File: src/rtl/counter_sequencer.sv
// counter_sequencer: clear/run/done sequencer for an external up-counter.
// Define COUNTER_SEQ_WATCHDOG_EN to add the RUN-length watchdog on err.
module counter_sequencer #(
  parameter int WIDTH    = 3,
  parameter int PRESCALE = 1
) (
  input  logic             clk,
  input  logic             reset,
  input  logic             start,
  input  logic             stop,
  input  logic             continuous,
  input  logic [WIDTH-1:0] target,
  input  logic [WIDTH-1:0] cnt_val,
  output logic             cnt_en,
  output logic             cnt_clr,
  output logic             busy,
  output logic             done,
  output logic [7:0]       lap_count,
  output logic             err
);

  localparam int PW = (PRESCALE > 1) ? $clog2(PRESCALE) : 1;

  typedef enum logic [1:0] {
    IDLE,
    CLEAR,
    RUN,
    DONE
  } state_t;

  state_t           state;
  state_t           state_n;
  logic [WIDTH-1:0] tgt_q;
  logic             cont_q;
  logic [PW-1:0]    presc;
  logic             tick;
  logic             match;
  logic             accept;
  logic             lap_inc;
  logic             wd_exp;

  assign tick   = (presc == PW'(PRESCALE - 1));
  assign match  = (cnt_val == tgt_q);
  assign accept = (state == IDLE) && start && !stop;

  always_ff @(posedge clk) begin
    if (reset) state <= IDLE;
    else       state <= state_n;
  end

  always_comb begin
    state_n = state;
    cnt_en  = 1'b0;
    cnt_clr = 1'b0;
    busy    = 1'b1;
    done    = 1'b0;
    lap_inc = 1'b0;
    unique case (state)
      IDLE: begin
        busy = 1'b0;
        if (accept) state_n = CLEAR;
      end
      CLEAR: begin
        cnt_clr = 1'b1;
        state_n = stop ? IDLE : RUN;
      end
      RUN: begin
        cnt_en = tick && !match && !stop;
        if (stop) begin
          state_n = IDLE;
        end else if (match) begin
          if (cont_q) begin
            state_n = CLEAR;
            lap_inc = 1'b1;
          end else begin
            state_n = DONE;
          end
        end else if (wd_exp) begin
          state_n = IDLE;
        end
      end
      DONE: begin
        // an abort landing on the completion cycle suppresses the pulse
        done    = !stop;
        state_n = IDLE;
      end
    endcase
  end

  always_ff @(posedge clk) begin
    if (reset) begin
      tgt_q     <= '0;
      cont_q    <= 1'b0;
      lap_count <= 8'd0;
      presc     <= '0;
    end else begin
      if (accept) begin
        tgt_q     <= target;
        cont_q    <= continuous;
        lap_count <= 8'd0;
      end else if (lap_inc && lap_count != 8'hFF) begin
        lap_count <= lap_count + 8'd1;
      end
      if (state != RUN || tick) presc <= '0;
      else                      presc <= presc + 1'b1;
    end
  end

`ifdef COUNTER_SEQ_WATCHDOG_EN
  localparam int WD_LIMIT = (2 ** WIDTH) * PRESCALE + 2;
  localparam int WW       = $clog2(WD_LIMIT + 1);

  logic [WW-1:0] wd_cnt;

  // wd_cnt holds the number of RUN cycles already completed
  assign wd_exp = (wd_cnt == WW'(WD_LIMIT - 1));

  always_ff @(posedge clk) begin
    if (reset) begin
      wd_cnt <= '0;
      err    <= 1'b0;
    end else begin
      if (state != RUN) wd_cnt <= '0;
      else              wd_cnt <= wd_cnt + 1'b1;
      if (accept)
        err <= 1'b0;
      else if (state == RUN && !stop && !match && wd_exp)
        err <= 1'b1;
    end
  end
`else
  assign wd_exp = 1'b0;
  assign err    = 1'b0;
`endif

endmodule
File: config.mk
export PLATFORM = ihp-sg13g2
export DESIGN_NAME = counter_sequencer
export DESIGN_NICKNAME = d
export VERILOG_FILES = /design/src/rtl/counter_sequencer.sv
export SDC_FILE = /design/constraint.sdc
export NUM_CORES = 1
export LEC_CHECK = 0
export ABC_CLOCK_PERIOD_IN_PS = 2350
export BUFFER_PORTS_ARGS = -buffer_cell sg13g2_buf_2
export CAP_MARGIN = 10
export CORE_AREA = 30 30 93 96
export CTS_CLUSTER_DIAMETER = 30
export DETAILED_ROUTE_END_ITERATION = 12
export DIE_AREA = 0 0 123 126
export GPL_ROUTABILITY_DRIVEN = 1
export MAX_ROUTING_LAYER = Metal4
export PLACE_DENSITY = 0.64
export SLEW_MARGIN = 20
export SYNTH_ARGS = -nofsm -noshare
export SYNTH_HDL_FRONTEND = slang
export SYNTH_SLANG_ARGS = --single-unit
File: constraint.sdc
create_clock -name clk -period 2.35 [get_ports clk]
set_input_delay 0.47 -clock clk [delete_from_list [all_inputs] [get_ports clk]]
set_output_delay 0.47 -clock clk [all_outputs]
set_load 0.02 [all_outputs]
==> metrics, run 1 <==
outcome=finished, final reports clean; DP HPWL=2570 µm; hold-fix buffer count after cts=0; Reg clk slew, reported paths=around 0.050 ns; routed wl Metal3=between 1000 and 1500 µm; Seq pwr share=about three quarters; DRT Pass-1 Iters=4; GR Overflow Total=0; unrepaired setup endpoints after global routing=no; CP Max Fanout=8; worst hold stages=2; fmax=roughly 0.6 GHz; area share of the leading cell type in the synthesized netlist=~47%; placed cell count=about 130; final non-filler cell total=between 100 and 150; final setup fails=0; Worst Path Arrival=1.15 ns; H-tree depth=2; Startpoint Class=input pin; Worst Hold Path EP=cont_q; DR WL/cell=between 20 and 25 µm; Top Usage Layer GRT=Metal2; Cell Area, Placed=about 0.0018 mm²; FF-to-FF setup slack=approximately 1.1 ns; critical path depth in cells=6; fin. max-slew vios=0; Tmin final=about 1.6 ns; first-pass GRT wire length=roughly 4900 µm; die height=~130 µm; total track usage=slightly above 4%; core region area=about 0.004 mm²; Nets=roughly 150; Final Wtd Congestion=around 0.63; crit end category=primary output; Post-synth top cells=15 x dfrbpq_1, 11 x nand3_1, 10 x inv_1; share of cells above drive strength 1=21.4%; # Post-CTS Setup Buffers=0; Final Skew=0.00689 ns; Req. time, crit path=1.88 ns; path depth of the worst reg2reg path=5; worst setup path class=input pin to primary output; TritonCTS clock tree=done; Final WS setup=0.730 ns; max-fanout violation count=0; GRT Metal3 Usage=about 4.7%; worst vdd ir=1360 µV; drt total wl=roughly 3100 µm; PwrDens=approximately 260 mW/mm²; DR iter-0 viols=7; FF+latch count, synth=15; Area Overhead vs Synth=20.7%; cells after synthesis=99; ANT cells=0; Synth area leader=dfrbpq_1; initial antenna violation count=0; Detail Route Metal4 WL=approximately 87 µm; TritonCTS Buffers=5; Worst path max stage delay=approximately 0.21 ns; Max Cap Viol=0; Max-slew headroom=between 80% and 90%; count leader, synth=dfrbpq_1; sequence of cells on the critical path=buf_2 -> nor2_2 -> and2_1 -> inv_1 -> nor3_1 -> buf_2; PostCTS Resize Cnt=0; chip width=~120 µm; Clk pwr share=between 20% and 30%; Int Power=about 400 µW; vias per inst=approximately 5.3; root buffer cell=buf_2; Reg2Reg Launch Point=tgt_q[1]; WL Metal2=around 1600 µm; Mean Syn Cell Area=15.7 µm²; hold slack final=0.303 ns; worst hold path class=flop to flop; worst slew pin tran=~0.25 ns; post-synthesis cell type count=28; CP delay by family, top=simple AND/OR/NAND/NOR gates; Bufs and invs on worst path=3; reg2reg end=lap_count[2]; port bufs=22; critical path's most frequent cell=buf_2; Period Utilization, post-route=a little under 70%; P_leak=between 100 and 150 nW; Ports=24; combinational share of power=between 6 and 7%; Final Cell Area=roughly 0.0019 mm²; vias=~750; worst slack at placement=0.725 ns; Metal4 usage=less than 1%; HP Start=cont_q; largest net degree at the start of global routing=9; ys flop type=dfrbpq_1; top cells by area, synth=dfrbpq_1 47%, nand3_1 6.4%, a21oi_1 5.3%; switching power=approximately 76 µW; Clock Path Buffers=2; # DRC=0; Seq/Total Area, Yosys=a little under half; Hold Vio Cnt, Final=0; number of global-route vias before repair=between 700 and 800; Initial Util=around two fifths; Setup TNS=0 ns; Net Sw Frac=around 16%; die area=about 0.015 mm²; mapped cell area=approximately 0.0016 mm²; Rows=17; # Taps=0; GR Metal2 Demand/Resource=a little under 7%; Clk Latency, worst-skew pair=about 0.19 ns; Yosys Warn Count=1; Antenna Nets Post-Route=0; Slowest-stage cell, CP=and2_1; clk sink count=15
## power groups by stage
stage	clock, mW	sequential (mW)	combinational, mW
2_1_floorplan	0	0.356	0.0191
3_3_place_gp	0	0.356	0.0290
3_5_place_dp	0	0.357	0.0295
4_1_cts	0.103	0.352	0.0295
5_1_grt	0.114	0.351	0.0338
6_report	0.0990	0.352	0.0298
## cells by family after synthesis
| family | synth area share [%] |
|---|---|
| AOI/OAI and AO/OA | 11.3 |
| xor gates and xnor gates | 2.80 |
| buffers and inverters | 6.88 |
| DFF | 47.3 |
| muxes | 1.17 |
| other | 0.933 |
| and+or+nand+nor | 29.6 |
## per-stage QoR
| step | power [mW] | util, % |
|---|---|---|
| floorplan | 0.375 | - |
| global placement | 0.385 | 45.5 |
| detailed placement | 0.386 | 45.5 |
| CTS | 0.485 | 46.8 |
| global route | 0.499 | 46.8 |
| finish | 0.481 | 46.8 |
## cell type report
type                    instances  area (µm²)
repair buffers                 24         214
fillers                       261        2130
clock buffers                   5        45.4
inverters                      10        54.4
tie cells                      17         123
flip-flops and latches         15         735
multi-input cells              68         699
clock inverters                 1        5.44
## tightest hold or removal path, cell delays in order (launching register included)
cell      delay (ns)
dfrbpq_1        0.19
nand2_1         0.03
a21oi_1         0.05
## registers in the layout (all words and copies together), names as in the netlist
register and flops:
cont_q 1, lap_count 8, presc 1, state 2, tgt_q 3
## routing by layer
metal | up-vias | share of wire, %
Metal1 | 419 | -
Metal2 | 307 | 53
Metal3 | 19 | 44
Metal4 | 0 | 2.8
Metal5 | - | 0
## how the worst max path moves through the flow
stage          start      to
2_1_floorplan   stop  cnt_en
3_3_place_gp    stop  cnt_en
3_5_place_dp    stop  cnt_en
4_1_cts         stop  cnt_en
5_1_grt         stop  cnt_en
6_report        stop  cnt_en
## cells in the final DEF, fill, tap and decap left out
cell      Yosys  final
nor3_1        4      4
tiehi         1     15
nand2b_1      2      2
inv_1        10     11
nand2_1       8      8
and3_1        5      5
o21ai_1       1      1
or2_1         1      1
nor2_1        4      4
xor2_1        3      3
nor2b_1       1      1
a21oi_1       9      9
a21o_1        1      1
buf_2         0     27
nor2_2        1      1
and2_1        5      5
nand3_1      11     11
nor2b_2       1      1
buf_1         2      2
mux2_1        1      1
nor4_1        1      1
tielo         1      2
dfrbpq_1     15     15
nand4_1       2      2
nor4_2        1      1
and4_1        1      1
a221oi_1      5      5
Note: power is estimated with default switching activity, not from simulation.
==> inputs of run 2 (changes only) <==
ABC_CLOCK_PERIOD_IN_PS = 1500   (was 2350)
clock period = 1.5 ns   (was 2.35 ns; I/O delays follow)
==> metrics, run 2 (synthesis results as in run 1) <==
Max-slew headroom=86.8% (-3.1 points); die height=126 µm (unchanged); max-fanout violation count=0 (unchanged); vias=741 (-0.54%); unrepaired setup endpoints after global routing=no; crit end category=primary output; TritonCTS clock tree=done; # Taps=0 (unchanged); DR WL/cell=22.1 µm (+0.52%); Critical path origin=state[0]; Tmin final=1.37 ns; Worst path max stage delay=0.24 ns (+0.03 ns); Ports=24 (unchanged); CP Max Fanout=8 (unchanged); Worst Path Arrival=1.07 ns (-0.08 ns); worst hold path class=input pin to flop; switching power=120 µW (+59%); Largest regs=lap_count (8), tgt_q (3), state (2); clk sink count=15 (unchanged); Antenna Nets Post-Route=0 (unchanged); most common cell after layout, fill and taps aside=buf_2; P_leak=137 nW (+1.5%); DR iter-0 viols=34 (+27); post-layout util=46.8% (unchanged); Net Sw Frac=16.0% (+0.16 points); Period Utilization, post-route=91.5%; Final Cell Area=0.00188 mm² (unchanged); core region area=0.00401 mm² (unchanged); H-tree depth=2 (unchanged); vias per inst=5.29 (-0.54%); Int Power=634 µW (+57%); Layout fillers=250 (-4.2%); final non-filler cell total=140 (unchanged); worst vdd ir=2130 µV (+56%); Cell Area, Placed=0.00183 mm² (unchanged); Req. time, crit path=1.20 ns (-0.68 ns); combinational share of power=6.3% (about the same); leading cell types in the layout, fill and taps excluded=27 x buf_2, 15 x dfrbpq_1, 15 x tiehi, 11 x inv_1, 11 x nand3_1; DP HPWL=2590 µm (+0.92%); sequence of cells on the critical path=nor2_2 -> and2_1 -> inv_1 -> nor3_1 -> buf_2; worst slack at placement=0.127 ns (-0.598 ns); number of global-route vias before repair=760 (-0.26%); TritonCTS Buffers=5 (unchanged); largest net degree at the start of global routing=9 (unchanged); worst slew pin tran=0.331 ns (+0.0788 ns); die area=0.0155 mm² (unchanged); worst setup path class=flop to primary output; Max Cap Viol=0 (unchanged); Setup TNS=0 ns (unchanged); Power, Total=754 µW (+57%); fmax=about 0.73 GHz; share of cells above drive strength 1=21.4% (unchanged); # Post-CTS Setup Buffers=0 (unchanged); Rows=17 (unchanged); final setup fails=0 (unchanged); ANT cells=0 (unchanged); first-pass GRT wire length=4720 µm (-3.2%); Seq pwr share=73.1% (about the same); reg2reg end=lap_count[1]; PostCTS Resize Cnt=0 (unchanged); Final Wtd Congestion=0.647 (+2.7%); Clk pwr share=20.6% (about the same); FF-to-FF setup slack=0.28 ns (-0.85 ns); path depth of the worst reg2reg path=5 (unchanged); max FFs per register=8 (unchanged); Hold Vio Cnt, Final=0 (unchanged); Nets=152 (unchanged); outcome=finished, final reports clean; hold-fix buffer count after cts=0 (unchanged); Startpoint Class=flop; root buffer cell=buf_2; # DRC=0 (unchanged); Clock Path Buffers=2 (unchanged); fin. max-slew vios=0 (unchanged); Initial Util=38.8% (unchanged); GR Overflow Total=0 (unchanged); Reg2Reg Launch Point=tgt_q[1]; PwrDens=402 mW/mm² (+57%); hold slack final=0.267 ns (-0.0355 ns); initial antenna violation count=0 (unchanged); Clk Latency, worst-skew pair=0.18 ns (about the same); end of the critical path=cnt_en; drt total wl=3090 µm (+0.52%); Final WS setup=0.128 ns (-0.602 ns); Final Skew=0.00641 ns (-0.000480 ns); placed cell count=134 (unchanged); Slowest-stage cell, CP=dfrbpq_1; largest reg by FF count=lap_count; chip width=123 µm (unchanged); DRT Pass-1 Iters=4 (unchanged); port bufs=22 (unchanged); total track usage=4.00% (-0.036 points); Reg clk slew, reported paths=0.05 ns (about the same); Area Overhead vs Synth=20.7% (unchanged)
run 2: cell counts in the layout (fill, tap and decap cells not counted):
Identical to the previous run, type by type.
run 2: power groups by stage:
stage | sequential (mW) | combinational, mW | clock (mW)
floorplan | 0.558 | 0.0300 | 0
global placement | 0.559 | 0.0455 | 0
detailed placement | 0.559 | 0.0468 | 0
CTS | 0.551 | 0.0470 | 0.162
global route | 0.551 | 0.0522 | 0.180
finish | 0.551 | 0.0477 | 0.155
run 2: how the worst min path moves through the flow:
| stage | endpoint | from | depth (start not counted) | slack, ns |
|---|---|---|---|---|
| final | state[0] | stop | 2 | 0.27 |
| after global routing | state[0] | stop | 2 | 0.25 |
| after CTS | state[0] | stop | 2 | 0.26 |
| after detailed placement | cont_q | cont_q | 2 | 0.30 |
| after global placement | tgt_q[1] | tgt_q[1] | 2 | 0.30 |
| after floorplan | cont_q | cont_q | 2 | 0.27 |
run 2: final cells by class:
cell class | count | area (µm²) | area share (%)
Clock buffer | 5 | 45.4 | 2.42
Inverter | 10 | 54.4 | 2.90
Tie cell | 17 | 123 | 6.58
Sequential cell | 15 | 735 | 39.2
Clock inverter | 1 | 5.44 | 0.290
Multi-Input combinational cell | 68 | 699 | 37.2
Timing Repair Buffer | 24 | 214 | 11.4
run 2: layer usage:
| metal | wire length (µm) | up-vias | GRT usage, % | share of wire (%) |
|---|---|---|---|---|
| Metal5 | 0 | - | - | 0 |
| Metal1 | - | 418 | - | - |
| Metal3 | 1360 | 8 | 4.84 | 44 |
| Metal2 | 1710 | 315 | 6.87 | 55 |
| Metal4 | 23 | 0 | 0 | 0.74 |
run 2: critical path, delay by kind of cell, from the launching register on:
family	cells	cell delay [ns]
flops	1	0.24
buf+inv	2	0.18
simple gates	3	0.47
==> inputs of run 3 (changes only) <==
BUFFER_PORTS_ARGS = unset   (was -buffer_cell sg13g2_buf_2)
CAP_MARGIN = 5   (was 10)
DONT_BUFFER_PORTS = 1   (was unset)
PLACE_DENSITY = 0.57   (was 0.64)
RECOVER_POWER = 25   (was unset)
==> metrics, run 3 (synthesis results as in run 1) <==
outcome=finished, final reports clean; Final Skew=0.00419 ns (-0.00222 ns); fmax=0.755 GHz (+3.5%); worst slew pin tran=0.267 ns (-0.0642 ns); routed wl Metal3=1410 µm (+3.8%); max-fanout violation count=0 (unchanged); WL Metal2=1550 µm (-9.5%); worst hold path class=input pin to flop; Reg clk slew, reported paths=0.05 ns (about the same); Tmin final=1.32 ns (-0.0470 ns); vias=687 (-7.3%); largest net degree at the start of global routing=9 (unchanged); total track usage=3.84% (-0.15 points); Critical path origin=state[0]; port bufs=0 (-100%); PwrDens=438 mW/mm² (+9.0%); initial antenna violation count=0 (unchanged); die height=126 µm (unchanged); # DRC=0 (unchanged); Worst Path Arrival=1.02 ns (-0.05 ns); die area=0.0155 mm² (unchanged); vias per inst=5.68 (+7.3%); Clock Path Buffers=2 (unchanged); Nets=133 (-13%); DR WL/cell=24.7 µm (+12%); hold-fix buffer count after cts=0 (unchanged); Area Overhead vs Synth=9.33%; Clk Latency, worst-skew pair=0.19 ns (about the same); worst slack at placement=0.246 ns (+0.119 ns); H-tree depth=2 (unchanged); DRT Pass-1 Iters=4 (unchanged); Initial Util=38.8% (unchanged); Antenna Nets Post-Route=0 (unchanged); Period Utilization, post-route=88.3% (-3.1 points); fin. max-slew vios=0 (unchanged); drt total wl=2990 µm (-3.4%); DP HPWL=2430 µm (-6.3%); number of global-route vias before repair=676 (-11%); Final WS setup=0.175 ns (+0.0470 ns); share of cells above drive strength 1=7.44% (-14 points); multi-input gate area in the final layout=700 µm² (+0.26%); leading cell types in the layout, fill and taps excluded=15 x dfrbpq_1, 15 x tiehi, 11 x inv_1, 11 x nand3_1, 9 x a21oi_1; ANT cells=0 (unchanged); core region area=0.00401 mm² (unchanged); crit end category=primary output; Ports=24 (unchanged); # Taps=0 (unchanged); first-pass GRT wire length=4440 µm (-6.0%); unrepaired setup endpoints after global routing=no; P_leak=147 nW (+6.7%); Req. time, crit path=1.20 ns (about the same); TritonCTS clock tree=done; clk sink count=15 (unchanged); CP Max Fanout=8 (unchanged); worst vdd ir=1900 µV (-11%); Hold Vio Cnt, Final=0 (unchanged); Largest regs=lap_count (8), tgt_q (3), state (2); Detail Route Metal4 WL=28 µm (+22%); root buffer cell=buf_2; TritonCTS Buffers=5 (unchanged); Max Cap Viol=0 (unchanged); Layout fillers=262 (+4.8%); Setup TNS=0 ns (unchanged); largest reg by FF count=lap_count; Reg2Reg Launch Point=tgt_q[1]; final setup fails=0 (unchanged); Rows=17 (unchanged); max FFs per register=8 (unchanged); Final Wtd Congestion=0.633 (-2.2%); FF/Latch Area=735 µm² (unchanged); Max-slew headroom=89.4% (+2.6 points); HP Start=reset; Startpoint Class=flop; chip width=123 µm (unchanged); worst setup path class=flop to primary output; DR iter-0 viols=28 (-18%); GR Overflow Total=0 (unchanged); Power, Total=745 µW (-1.3%)
## run 3: final timing paths
| kind | end | slack (ns) | cells past startpoint |
|---|---|---|---|
| worst max register to register | lap_count[3] | 0.31 | 5 |
| worst min-delay path | tgt_q[2] | 0.16 | 1 |
| worst min register to register | tgt_q[2] | 0.31 | 2 |
| worst max-delay path | cnt_en | 0.18 | 5 |
## run 3: timing repair
| item | 4_1_cts | 5_1_grt |
|---|---|---|
| setup buffers | 0 | 0 |
| setup endpoints to repair | 0 | 1 |
| endpoints found under the hold margin | 0 | 0 |
| gates resized for setup | 0 | 1 |
## run 3: area by class of cell
cell class | instances | share of cell area [%]
clock inverters | 1 | 0.320
tie cells | 17 | 7.26
inverters | 10 | 3.20
flip-flops and latches | 15 | 43.2
multi-input cells | 68 | 41.2
repair buffers | 5 | 2.13
clock buffers | 5 | 2.67
## run 3: per-stage QoR
stage                     cell area (µm²)  instances  hold WS [ns]  util (%)
final                                1700        121         0.160      42.4
after global routing                 1700        121         0.130      42.4
after floorplan                      1660        114         0.271         -
after CTS                            1700        121         0.152      42.4
after global placement               1650        115         0.289      41.1
after detailed placement             1650        115         0.298      41.1
## run 3: metal layers
metal,vias up,global-route usage (%),part of all wire (%)
Metal4,0,0,0.94
Metal5,-,-,0
Metal2,295,6.54,52
Metal1,382,-,-
Metal3,10,4.71,47
## run 3: power breakdown
part / internal, mW / switching, mW
registers: 0.547 / 0.00359
logic: 0.0107 / 0.0233
clock network: 0.0678 / 0.0919
total: 0.626 / 0.119
## run 3: worst max-delay path, cell delays in order (launching register included)
cell      delay, ns
dfrbpq_1       0.23
nor2_2         0.16
and2_2         0.19
inv_1          0.05
nor3_1         0.08
buf_1          0.14
